## src/rtl/uart_cmd_decoder.sv

```systemverilog
// Decodes framed UART command packets (A5, CMD, ARG [, SUM]) into game-start and paddle controls.
// Optional macro UART_CMD_CHECKSUM_EN adds a fourth SUM byte that must equal 0xA5 ^ CMD ^ ARG.
module uart_cmd_decoder #(
  parameter int TIMEOUT_CLKS = 25000,
  parameter int HOLD_CLKS    = 250000
) (
  input  logic       i_Clk,
  input  logic       i_Rst,
  input  logic       i_RX_DV,
  input  logic [7:0] i_RX_Byte,
  output logic       o_Game_Start,
  output logic       o_Paddle_Up_P1,
  output logic       o_Paddle_Dn_P1,
  output logic       o_Paddle_Up_P2,
  output logic       o_Paddle_Dn_P2,
  output logic [7:0] o_Err_Count
);

  localparam logic [7:0] SYNC_BYTE = 8'hA5;
  localparam logic [7:0] CMD_START = 8'h53;
  localparam logic [7:0] CMD_UP    = 8'h55;
  localparam logic [7:0] CMD_DN    = 8'h44;

  localparam int TO_W   = (TIMEOUT_CLKS < 2) ? 1 : $clog2(TIMEOUT_CLKS + 1);
  localparam int HOLD_W = (HOLD_CLKS < 2) ? 1 : $clog2(HOLD_CLKS + 1);

  localparam logic [TO_W-1:0]   TO_LAST   = TO_W'(TIMEOUT_CLKS - 1);
  localparam logic [HOLD_W-1:0] HOLD_LOAD = HOLD_W'(HOLD_CLKS);

`ifdef UART_CMD_CHECKSUM_EN
  typedef enum logic [2:0] {
    IDLE    = 3'd0,
    GET_CMD = 3'd1,
    GET_ARG = 3'd2,
    GET_SUM = 3'd3,
    EXEC    = 3'd4
  } t_State;
`else
  typedef enum logic [1:0] {
    IDLE    = 2'd0,
    GET_CMD = 2'd1,
    GET_ARG = 2'd2,
    EXEC    = 2'd3
  } t_State;
`endif

  t_State r_State;
  t_State w_NextState;

  logic [7:0]        r_Cmd;
  logic [7:0]        r_Arg;
  logic [TO_W-1:0]   r_ToCnt;
  logic              w_Timeout;

  logic              w_SumOk;
  logic              w_ArgOk;
  logic              w_ExecStart;
  logic              w_ExecPaddle;
  logic              w_ExecErr;

  logic              r_StartReq;
  logic              r_ErrReq;
  logic              r_P1Load;
  logic              r_P2Load;
  logic              r_LoadUp;

  logic [HOLD_W-1:0] r_Hold1;
  logic [HOLD_W-1:0] r_Hold2;
  logic              r_Dir1Up;
  logic              r_Dir2Up;

`ifdef UART_CMD_CHECKSUM_EN
  logic [7:0]        r_Sum;
`endif

  always_ff @(posedge i_Clk or posedge i_Rst) begin
    if (i_Rst) begin
      r_State <= IDLE;
    end else begin
      r_State <= w_NextState;
    end
  end

  // Every transition except EXEC->IDLE waits for a byte; a silent gap times out back to IDLE.
  always_comb begin
    w_NextState = r_State;
    w_Timeout   = 1'b0;
    case (r_State)
      IDLE: begin
        if (i_RX_DV && (i_RX_Byte == SYNC_BYTE)) begin
          w_NextState = GET_CMD;
        end
      end
      GET_CMD: begin
        if (i_RX_DV) begin
          w_NextState = GET_ARG;
        end else if (r_ToCnt == TO_LAST) begin
          w_NextState = IDLE;
          w_Timeout   = 1'b1;
        end
      end
      GET_ARG: begin
        if (i_RX_DV) begin
`ifdef UART_CMD_CHECKSUM_EN
          w_NextState = GET_SUM;
`else
          w_NextState = EXEC;
`endif
        end else if (r_ToCnt == TO_LAST) begin
          w_NextState = IDLE;
          w_Timeout   = 1'b1;
        end
      end
`ifdef UART_CMD_CHECKSUM_EN
      GET_SUM: begin
        if (i_RX_DV) begin
          w_NextState = EXEC;
        end else if (r_ToCnt == TO_LAST) begin
          w_NextState = IDLE;
          w_Timeout   = 1'b1;
        end
      end
`endif
      EXEC: begin
        w_NextState = IDLE;
      end
      default: begin
        w_NextState = IDLE;
      end
    endcase
  end

  always_ff @(posedge i_Clk or posedge i_Rst) begin
    if (i_Rst) begin
      r_Cmd <= 8'h00;
      r_Arg <= 8'h00;
    end else if (i_RX_DV) begin
      if (r_State == GET_CMD) begin
        r_Cmd <= i_RX_Byte;
      end
      if (r_State == GET_ARG) begin
        r_Arg <= i_RX_Byte;
      end
    end
  end

`ifdef UART_CMD_CHECKSUM_EN
  always_ff @(posedge i_Clk or posedge i_Rst) begin
    if (i_Rst) begin
      r_Sum <= 8'h00;
    end else if (i_RX_DV && (r_State == GET_SUM)) begin
      r_Sum <= i_RX_Byte;
    end
  end

  assign w_SumOk = (r_Sum == (SYNC_BYTE ^ r_Cmd ^ r_Arg));
`else
  assign w_SumOk = 1'b1;
`endif

  // Gap counter only runs while a packet is partially received.
  always_ff @(posedge i_Clk or posedge i_Rst) begin
    if (i_Rst) begin
      r_ToCnt <= '0;
    end else if ((r_State == IDLE) || (r_State == EXEC) || i_RX_DV || w_Timeout) begin
      r_ToCnt <= '0;
    end else begin
      r_ToCnt <= r_ToCnt + 1'b1;
    end
  end

  assign w_ArgOk      = (r_Arg == 8'h01) || (r_Arg == 8'h02);
  assign w_ExecStart  = (r_State == EXEC) && w_SumOk && (r_Cmd == CMD_START);
  assign w_ExecPaddle = (r_State == EXEC) && w_SumOk && w_ArgOk &&
                        ((r_Cmd == CMD_UP) || (r_Cmd == CMD_DN));
  assign w_ExecErr    = (r_State == EXEC) && !w_ExecStart && !w_ExecPaddle;

  // EXEC decisions are registered once more so every output moves two edges after the last byte.
  always_ff @(posedge i_Clk or posedge i_Rst) begin
    if (i_Rst) begin
      r_StartReq <= 1'b0;
      r_ErrReq   <= 1'b0;
      r_P1Load   <= 1'b0;
      r_P2Load   <= 1'b0;
      r_LoadUp   <= 1'b0;
    end else begin
      r_StartReq <= w_ExecStart;
      r_ErrReq   <= w_ExecErr || w_Timeout;
      r_P1Load   <= w_ExecPaddle && (r_Arg == 8'h01);
      r_P2Load   <= w_ExecPaddle && (r_Arg == 8'h02);
      r_LoadUp   <= (r_Cmd == CMD_UP);
    end
  end

  always_ff @(posedge i_Clk or posedge i_Rst) begin
    if (i_Rst) begin
      o_Game_Start <= 1'b0;
      o_Err_Count  <= 8'h00;
    end else begin
      o_Game_Start <= r_StartReq;
      if (r_ErrReq && (o_Err_Count != 8'hFF)) begin
        o_Err_Count <= o_Err_Count + 8'd1;
      end
    end
  end

  // A load overrides any running hold, so a reversal swaps direction on a single edge.
  always_ff @(posedge i_Clk or posedge i_Rst) begin
    if (i_Rst) begin
      r_Hold1  <= '0;
      r_Dir1Up <= 1'b0;
    end else if (r_P1Load) begin
      r_Hold1  <= HOLD_LOAD;
      r_Dir1Up <= r_LoadUp;
    end else if (r_Hold1 != '0) begin
      r_Hold1  <= r_Hold1 - 1'b1;
    end
  end

  always_ff @(posedge i_Clk or posedge i_Rst) begin
    if (i_Rst) begin
      r_Hold2  <= '0;
      r_Dir2Up <= 1'b0;
    end else if (r_P2Load) begin
      r_Hold2  <= HOLD_LOAD;
      r_Dir2Up <= r_LoadUp;
    end else if (r_Hold2 != '0) begin
      r_Hold2  <= r_Hold2 - 1'b1;
    end
  end

  assign o_Paddle_Up_P1 = (r_Hold1 != '0) &&  r_Dir1Up;
  assign o_Paddle_Dn_P1 = (r_Hold1 != '0) && !r_Dir1Up;
  assign o_Paddle_Up_P2 = (r_Hold2 != '0) &&  r_Dir2Up;
  assign o_Paddle_Dn_P2 = (r_Hold2 != '0) && !r_Dir2Up;

endmodule

```

## config.mk

```make
export PLATFORM = ihp-sg13g2
export DESIGN_NAME = uart_cmd_decoder
export DESIGN_NICKNAME = d
export VERILOG_FILES = /design/src/rtl/uart_cmd_decoder.sv
export SDC_FILE = /design/constraint.sdc
export NUM_CORES = 1
export LEC_CHECK = 0
export BUFFER_PORTS_ARGS = -buffer_cell sg13g2_buf_2
export CORE_MARGIN = 18
export CORE_UTILIZATION = 55
export CTS_CLUSTER_SIZE = 5
export DETAILED_ROUTE_END_ITERATION = 6
export PLACE_DENSITY = 0.78
export SLEW_MARGIN = 10
export SYNTH_ARGS = -nofsm -noshare
export SYNTH_HDL_FRONTEND = slang
export SYNTH_SLANG_ARGS = --single-unit
export TNS_END_PERCENT = 50
```

## constraint.sdc

```tcl
create_clock -name i_Clk -period 3.8 [get_ports i_Clk]
set_input_delay 0.19 -clock i_Clk [delete_from_list [all_inputs] [get_ports i_Clk]]
set_output_delay 0.19 -clock i_Clk [all_outputs]
set_load 0.1 [all_outputs]
```

==> out/results.txt, run 1 <==
Outcome - complete, but fails checks
Failing checks - fanout limit
Net count after synthesis - 433
Area growth from synthesis to final layout - 8.162%
First-pass GRT wire length - 18.22 mm
Global route total overflow - 0
DIE AREA - 23580 µm²
Cell-internal power - 0.002123 W
Die Wd - 153.6 µm
CTS Root Cell - buf_4
Share of total power in the clock network - 0.197
Via density - 6.457
Simple-Gate Fraction of Synth Area - 0.2468
Worst-margin pin slew - 441.9 ps
Share of layout cells above drive strength 1 - 0.09684
Routed length on Metal4 - 186 µm
Hold Buf Count CTS - 0
Final worst path period share - 0.5087
Max Clock Skew - 3.673 ps
CTS Buf Count - 17
CTS tree - done
Final setup vio count - 0
Fmax - 517.3 MHz
Worst-Skew Late Latency - 330 ps
Post-synthesis mux area share - 0.06444
Yosys top cell by area - dfrbpq_1
Port bufs - 23
Max Cap Viol - 0
Combinational share of power - 0.195
Max VDD drop - 3.836 mV
Synthesis-stage register bit count - 85
Clock tree sinks - 85
Final min period - 1933 ps
Number of diodes - 0
Lkg Pwr - 359.5 nW
Pwr dens - 341.2 nW/µm²
Primary FF master, synth - dfrbpq_1
GRT Total Usage - 0.06590
Routed WL - 10.56 mm
Worst-path clk slew - 30 ps
Routed Antenna Nets - 0
Share of the synthesized area in the top cell type - 0.5477
Core area - 13280 µm²
Row Count - 30
RSZ-0062 raised after global routing - false
Min Hold Slack - 63.01 ps
Number of global-route vias before repair - 3111
Vias - 3067
DRC Markers - 0
Largest net degree at the start of global routing - 17
Avg WL per Cell - 22.23 µm
Metal2 WL - 5.965 mm
Max Transition Viols Final - 0
DP HPWL - 7.916 mm
Sequential fraction of the synthesis area - 0.5477
Startpoint Class - register
CTS max path bufs - 2
Hold WC Path Type - in -> reg
DRT Pass-1 Iters - 4
Top post-synthesis cells by area - dfrbpq_1, mux2_1, nor2_1
Hold Violations, Final - 0
# IOs - 24
WS Path Type - reg -> out
Max-fanout violation count - 1
Largest family of logic cells by synthesized area - simple AND/OR/NAND/NOR gates
Final net count - 477
Iter 0 DRT Violations - 180
Compound-Gate Fraction of Synth Area - 0.07707
Starting density of the core - 0.5724
Yosys Warn Count - 1
Tap cells - 0
Switching Share - 0.2431
Setup_tns - 0 ps
Post-CTS setup buffers - 0
Syn avg cell area - 18.02 µm²
Chip Height - 153.6 µm
Slew HR - 0.8237
Crit path required time - 3610 ps
CP Capture Type - output port
Synth Cell Area - 7602 µm²
Arr. time, crit path - 1740 ps
Cells after Synth - 422
Xor/xnor cell area share of the yosys netlist - 0.02864
Inst Count DP - 447
Count of different cell masters after synthesis - 30
Initial antenna violation count - 0
Post-route insts no fill - 475
Maximum fanout along the worst path - 8
Gp weighted congestion - 0.4764
Wire length on Metal3 - 4.410 mm
H-tree level count - 4
Reg power frac - 0.607
CTS resizes - 0
Switching power total - 0.0006821 W
power groups by stage:
stage | Sequential [W] | Combinational, W | Clock, W
global placement | 0.00170 | 0.000523 | 0
detailed placement | 0.00171 | 0.000546 | 0
CTS | 0.00170 | 0.000547 | 0.000565
floorplan | 0.00174 | 0.000409 | 0
finish | 0.00170 | 0.000548 | 0.000554
global route | 0.00173 | 0.000608 | 0.000606
cell type report:
| cell class | count | area [µm²] |
|---|---|---|
| clock buffer | 17 | 391.9 |
| clock inverter | 11 | 59.88 |
| fill | 676 | 5059 |
| inverter | 14 | 76.20 |
| multi-input combinational | 304 | 3170 |
| sequential | 85 | 4164 |
| timing repair buffer | 44 | 361.1 |
cell usage in the layout (no fill, tap or decap), drive strengths merged:
master	synthesis	layout
a21o	5	5
a21oi	27	27
a22oi	3	3
and2	10	10
and3	4	4
and4	2	2
buf	19	61
dfrbpq	85	85
inv	14	25
mux2	27	27
nand2	29	29
nand2b	11	11
nand3	13	13
nand3b	5	5
nand4	19	19
nor2	49	49
nor2b	12	12
nor3	15	15
nor4	13	13
o21ai	27	27
or2	8	8
or3	5	5
or4	5	5
xnor2	9	9
xor2	6	6
synth_stat cells, types with 12 or more instances:
master / n
a21oi_1: 27
nand3_1: 13
nor3_1: 15
nor2b_1: 12
nand2_1: 29
nand4_1: 19
nor2_1: 49
inv_1: 14
o21ai_1: 27
mux2_1: 27
dfrbpq_1: 85
layer usage:
layer / track usage / vias to the layer above / share of wire
Metal5: 0 / - / 0
Metal4: 0.0001947 / 0 / 0.018
Metal3: 0.09755 / 50 / 0.42
Metal2: 0.1755 / 1374 / 0.56
Metal1: - / 1643 / -
sequential cells by signal, summed over array words and instances, names as in the netlist:
name and count:
r_LoadUp 1, r_State 2, o_Err_Count 8, r_Dir2Up 1, r_Hold2 18, r_Arg 8
r_P1Load 1, r_StartReq 1, r_Cmd 8, r_ErrReq 1, o_Game_Start 1, r_Hold1 18
r_P2Load 1, r_Dir1Up 1, r_ToCnt 15
worst max-delay path: stages (launching register included):
cell and delay (ps):
dfrbpq_1 210, nor4_1 270, nand4_1 440, nor2_1 220
nor2b_1 70, buf_2 200
through the flow:
step	total power (W)	worst slack, ps	util	cell area, µm²
floorplan	0.002148	1931	-	7602
global placement	0.002227	2304	0.5851	7771
detailed placement	0.002260	2212	0.5851	7771
CTS	0.002815	1851	0.6191	8223
global route	0.002945	1666	0.6191	8223
finish	0.002805	1867	0.6191	8223
logic make-up (layout without fill, tap and decap cells):
group | Yosys count | in the layout
AND/OR/NAND/NOR | 200 | 200
buffers and inverters | 33 | 86
XOR/XNOR | 15 | 15
multiplexers | 27 | 27
flip-flops | 85 | 85
AO/OA/AOI/OAI | 62 | 62
worst paths after layout:
| path | startpoint | to | slack, ps | cells past startpoint |
|---|---|---|---|---|
| min in group asynchronous | i_Rst | r_ToCnt[3] | 120 | 2 |
| min | i_RX_Byte[4] | r_Cmd[4] | 60 | 2 |
| min reg2reg | r_StartReq | o_Game_Start | 200 | 0 |
| max in group asynchronous | i_Rst | r_Hold2[3] | 2710 | 7 |
| max reg2reg | r_Hold1[0] | r_Hold1[15] | 2320 | 5 |
| max | r_Hold1[12] | o_Paddle_Up_P1 | 1870 | 5 |
No activity file was read; power rests on OpenSTA's default activity.
==> run 2: changes to the inputs <==
clock period = 1.9 ns   (was 3.8 ns; I/O delays follow)
==> out/results.txt, run 2 (same netlist as run 1, synthesis figures left out) <==
Max Cap Viol - 0
Top delay family on crit path - simple AND/OR/NAND/NOR gates
Routed WL - 11.27 mm
Row Count - 30
Number of global-route vias before repair - 3188
Maximum fanout along the worst path - 8
Final min period - 1652 ps
Global route total overflow - 0
Pwr dens - 670.8 nW/µm²
Worst-Skew Late Latency - 330 ps
Setup_tns - 0 ps
Initial antenna violation count - 0
DRT Pass-1 Iters - 4
Largest net degree at the start of global routing - 17
CP cell instances - nor3_1, nand4_1, buf_1, nor2_1, nor2b_1, buf_2
CTS Root Cell - buf_4
CTS tree - done
Fmax - 605.3 MHz
Startpoint Class - register
DIE AREA - 23580 µm²
DP HPWL - 8.350 mm
Commonest non-fill, non-tap cell in the layout - dfrbpq_1
Number of diodes - 0
Max Clock Skew - 4.432 ps
CTS max path bufs - 2
# IOs - 24
Largest regs - r_Hold1: 18 flops, r_Hold2: 18 flops, r_ToCnt: 15 flops
Final setup vio count - 0
Starting density of the core - 0.5724
Port bufs - 23
Reg2Reg Setup Slack - 420 ps
GR Util Metal3 - 0.09755
Share of layout cells above drive strength 1 - 0.09572
Max-fanout violation count - 1
CP Buf/Inv Count - 2
Gp weighted congestion - 0.4713
Core area - 13280 µm²
Arr. time, crit path - 1560 ps
Post-route insts no fill - 491
Max VDD drop - 17.52 mV
Failing checks - fanout limit
WS Path Type - reg -> out
Crit path required time - 1800 ps
Hold Violations, Final - 0
CTS resizes - 0
Max Transition Viols Final - 0
Outcome - complete, but fails checks
CP Capture Type - output port
First-pass GRT wire length - 19.21 mm
DRC Markers - 0
Avg WL per Cell - 22.95 µm
Via density - 6.354
Routed Antenna Nets - 0
Die Wd - 153.6 µm
CP max stage delay - 300 ps
Most Crowded Layer GR - Metal2
Lkg Pwr - 357.2 nW
Final worst path period share - 0.8695
Vias - 3120
Worst-path clk slew - 30 ps
Slew HR - 0.8603
Iter 0 DRT Violations - 222
Final instance area - 8422 µm²
Clock tree sinks - 85
GRT Total Usage - 0.06965
H-tree level count - 4
RR Startpoint - r_ToCnt[0]
Metal2 usage - 0.1930
Area growth from synthesis to final layout - 10.79%
Chip Height - 153.6 µm
Final net count - 493
Placed cell areas - 7800 µm²
Design Power - 0.005650 W
Worst-margin pin slew - 350.4 ps
Tap cells - 0
Commonest non-fill, non-tap cells in the layout - dfrbpq_1, nor2_1, nand2_1
CTS Buf Count - 17
RSZ-0062 raised after global routing - false
Hold WC Path Type - in -> async
Inst Count DP - 451
Reg2Reg Depth - 5
CP max-delay cell - nor3_1
Worst reg2reg endpoint - r_ToCnt[8]
Metal4 Track Usage GR - 0
-- run 2: where the power goes --
group | switching (W) | internal (W) | total [W]
Sequential | 0.000292 | 0.00311 | 0.00340
Clock | 0.000456 | 0.000652 | 0.00111
Combinational | 0.000625 | 0.000514 | 0.00114
Total | 0.00137 | 0.00428 | 0.00565
-- run 2: final cells by class --
type	count	area [µm²]
fillers	630	4859
flip-flops and latches	85	4164
multi-input cells	304	3170
repair buffers	60	560.7
clock buffers	17	391.9
inverters	14	76.20
clock inverters	11	59.88
-- run 2: per-layer routing --
layer / up-vias / wire [µm]
Metal5: - / 0
Metal4: 0 / 352
Metal3: 58 / 4489
Metal2: 1391 / 6423
Metal1: 1671 / -
-- run 2: worst max path at each step --
stage	from	cells after the start	endpoint
after floorplan	i_Rst	1	o_Err_Count[0]
after global placement	r_ToCnt[0]	5	r_ToCnt[9]
after detailed placement	r_ToCnt[0]	5	r_ToCnt[8]
after CTS	r_Hold1[12]	5	o_Paddle_Dn_P1
after global routing	r_Hold1[0]	5	o_Paddle_Dn_P1
final	r_Hold2[13]	6	o_Paddle_Up_P2
-- run 2: through the flow --
stage,worst slack [ps],utilization,hold WS (ps)
after floorplan,125.8,-,183.6
after global placement,533.7,0.5873,185.5
after detailed placement,454.4,0.5873,191.8
after CTS,171.7,0.6324,56.87
after global routing,98.65,0.6342,67.14
final,247.9,0.6342,64.22
-- run 2: worst reg2reg max path: stages, from the launching register on --
cell	delay [ps]
dfrbpq_1	220
and3_1	240
nand4_1	250
o21ai_1	330
buf_1	230
nor2_1	80
-- run 2: what timing repair did --
action / in CTS / in global routing
endpoints found under the hold margin: 17 / 0
setup buffers: 0 / 3
endpoints found under the setup margin: 0 / 2
hold buffers: 9 / 0
==> run 3: changes to the inputs <==
CORE_UTILIZATION = 42   (was 55)
PLACE_DENSITY = 0.62   (was 0.78)
==> out/results.txt, run 3 (same netlist as run 1, synthesis figures left out) <==
Switching Share - 0.2407
Avg WL per Cell - 22.18 µm
Cell-internal power - 0.004261 W
Switching power total - 0.001351 W
DP HPWL - 7.956 mm
CP Buf/Inv Count - 2
Outcome - complete, but fails checks
WHS Path Cells - 0
Lkg Pwr - 626.2 nW
Port bufs - 23
Die Wd - 170.5 µm
Iter 0 DRT Violations - 108
Metal2 WL - 5.997 mm
Routed Antenna Nets - 0
Tap cells - 0
Largest net degree at the start of global routing - 17
Number of diodes - 0
CP cell instances - nor3_1, nand4_1, buf_1, nor2_1, nor2_1, buf_2
Combinational share of power - 0.197
Worst-margin pin slew - 357.3 ps
Commonest non-fill, non-tap cell in the layout - dfrbpq_1
Share of layout cells above drive strength 1 - 0.09446
Routed WL - 10.80 mm
CP max stage delay - 280 ps
Number of global-route vias before repair - 3086
H-tree level count - 4
DRC Markers - 0
Starting density of the core - 0.4291
Crit path required time - 1800 ps
Slew HR - 0.8575
Chip Height - 170.5 µm
Wire length on Metal3 - 4.722 mm
Initial antenna violation count - 0
First-pass GRT wire length - 18.07 mm
Area growth from synthesis to final layout - 10.38%
Maximum fanout along the worst path - 8
CTS tree - done
# IOs - 24
Max VDD drop - 5.494 mV
DRT Pass-1 Iters - 4
Final worst path period share - 0.8853
Worst slack at placement - 460.4 ps
Max-fanout violation count - 1
Commonest non-fill, non-tap cells in the layout - dfrbpq_1, nor2_1, nand2_1
Most used cell along the critical path - nor2_1
Final min period - 1682 ps
Failing checks - fanout limit
Global route total overflow - 0
Post-CTS setup buffers - 0
Top delay family on crit path - simple AND/OR/NAND/NOR gates
Hold WC Path Type - reg -> reg
Final net count - 489
Pwr dens - 668.8 nW/µm²
CTS Buf Count - 17
Setup slack after layout - 217.8 ps
Vias - 3065
Setup_tns - 0 ps
Hold Buf Count CTS - 9
CTS max path bufs - 2
CTS Root Cell - buf_4
Uppermost routed layer - Metal4
RSZ-0062 raised after global routing - false
Arr. time, crit path - 1590 ps
Max Transition Viols Final - 0
Reg2Reg Depth - 5
CP max-delay cell - nor3_1
Routed length on Metal4 - 84 µm
Hold Violations, Final - 0
WS Path Type - reg -> out
Startpoint Class - register
Gp weighted congestion - 0.4690
CP Depth - 6
GRT Total Usage - 0.05335
Final setup vio count - 0
DIE AREA - 29080 µm²
Fmax - 594.5 MHz
Reg power frac - 0.605
Share of total power in the clock network - 0.198
Largest regs - r_Hold1: 18 flops, r_Hold2: 18 flops, r_ToCnt: 15 flops
Max Cap Viol - 0
Worst-path clk slew - 30 ps
Max Clock Skew - 5.602 ps
Fillers - 1026
CTS resizes - 0
Via density - 6.294
Reg2Reg Setup Slack - 460 ps
CP Capture Type - output port
Clock tree sinks - 85
Core area - 17720 µm²
Row Count - 35
Worst-Skew Late Latency - 340 ps
[run 3: stage by stage]
step / std cells / total power (W) / util / cell area, µm² / hold WS [ps]
2_1_floorplan: 422 / 0.004296 / - / 7602 / 183.6
3_3_place_gp: 450 / 0.004480 / 0.4398 / 7793 / 184.5
3_5_place_dp: 450 / 0.004512 / 0.4398 / 7793 / 184.2
4_1_cts: 487 / 0.005643 / 0.4736 / 8392 / 193.9
5_1_grt: 487 / 0.005887 / 0.4736 / 8392 / 195.0
6_report: 487 / 0.005613 / 0.4736 / 8392 / 192.3
[run 3: power groups by stage]
stage / clock, W / sequential (W) / combinational, W
3_5_place_dp: 0 / 0.00342 / 0.00109
3_3_place_gp: 0 / 0.00341 / 0.00107
2_1_floorplan: 0 / 0.00348 / 0.000818
4_1_cts: 0.00114 / 0.00340 / 0.00111
6_report: 0.00111 / 0.00340 / 0.00110
5_1_grt: 0.00121 / 0.00345 / 0.00122
[run 3: worst reg2reg max path, delay by kind of cell (launching register included)]
family / cells / stage delay [ps]
and+or+nand+nor: 3 / 550
AOI/OAI and AO/OA: 1 / 300
DFF: 1 / 230
buffers and inverters: 1 / 230
[run 3: worst paths after layout]
kind                                   from             end
worst max-delay path            r_Hold2[14]  o_Paddle_Dn_P2
worst min-delay path             r_StartReq    o_Game_Start
worst max register to register   r_ToCnt[0]     r_ToCnt[11]
worst min register to register   r_StartReq    o_Game_Start
max in group asynchronous             i_Rst      r_State[0]
min in group asynchronous             i_Rst        r_P1Load
[run 3: final cells by class]
type | count | area, µm² | share of cell area
sequential | 85 | 4164 | 0.4962
timing repair buffer | 56 | 529.8 | 0.06314
clock inverter | 11 | 59.88 | 0.007135
multi-input combinational | 304 | 3170 | 0.3777
clock buffer | 17 | 391.9 | 0.04670
inverter | 14 | 76.20 | 0.009081
[run 3: layer usage]
layer / vias to the layer above / global-route usage
Metal4: 0 / 0
Metal3: 33 / 0.08324
Metal2: 1367 / 0.1361
Metal1: 1665 / -
Metal5: - / 0
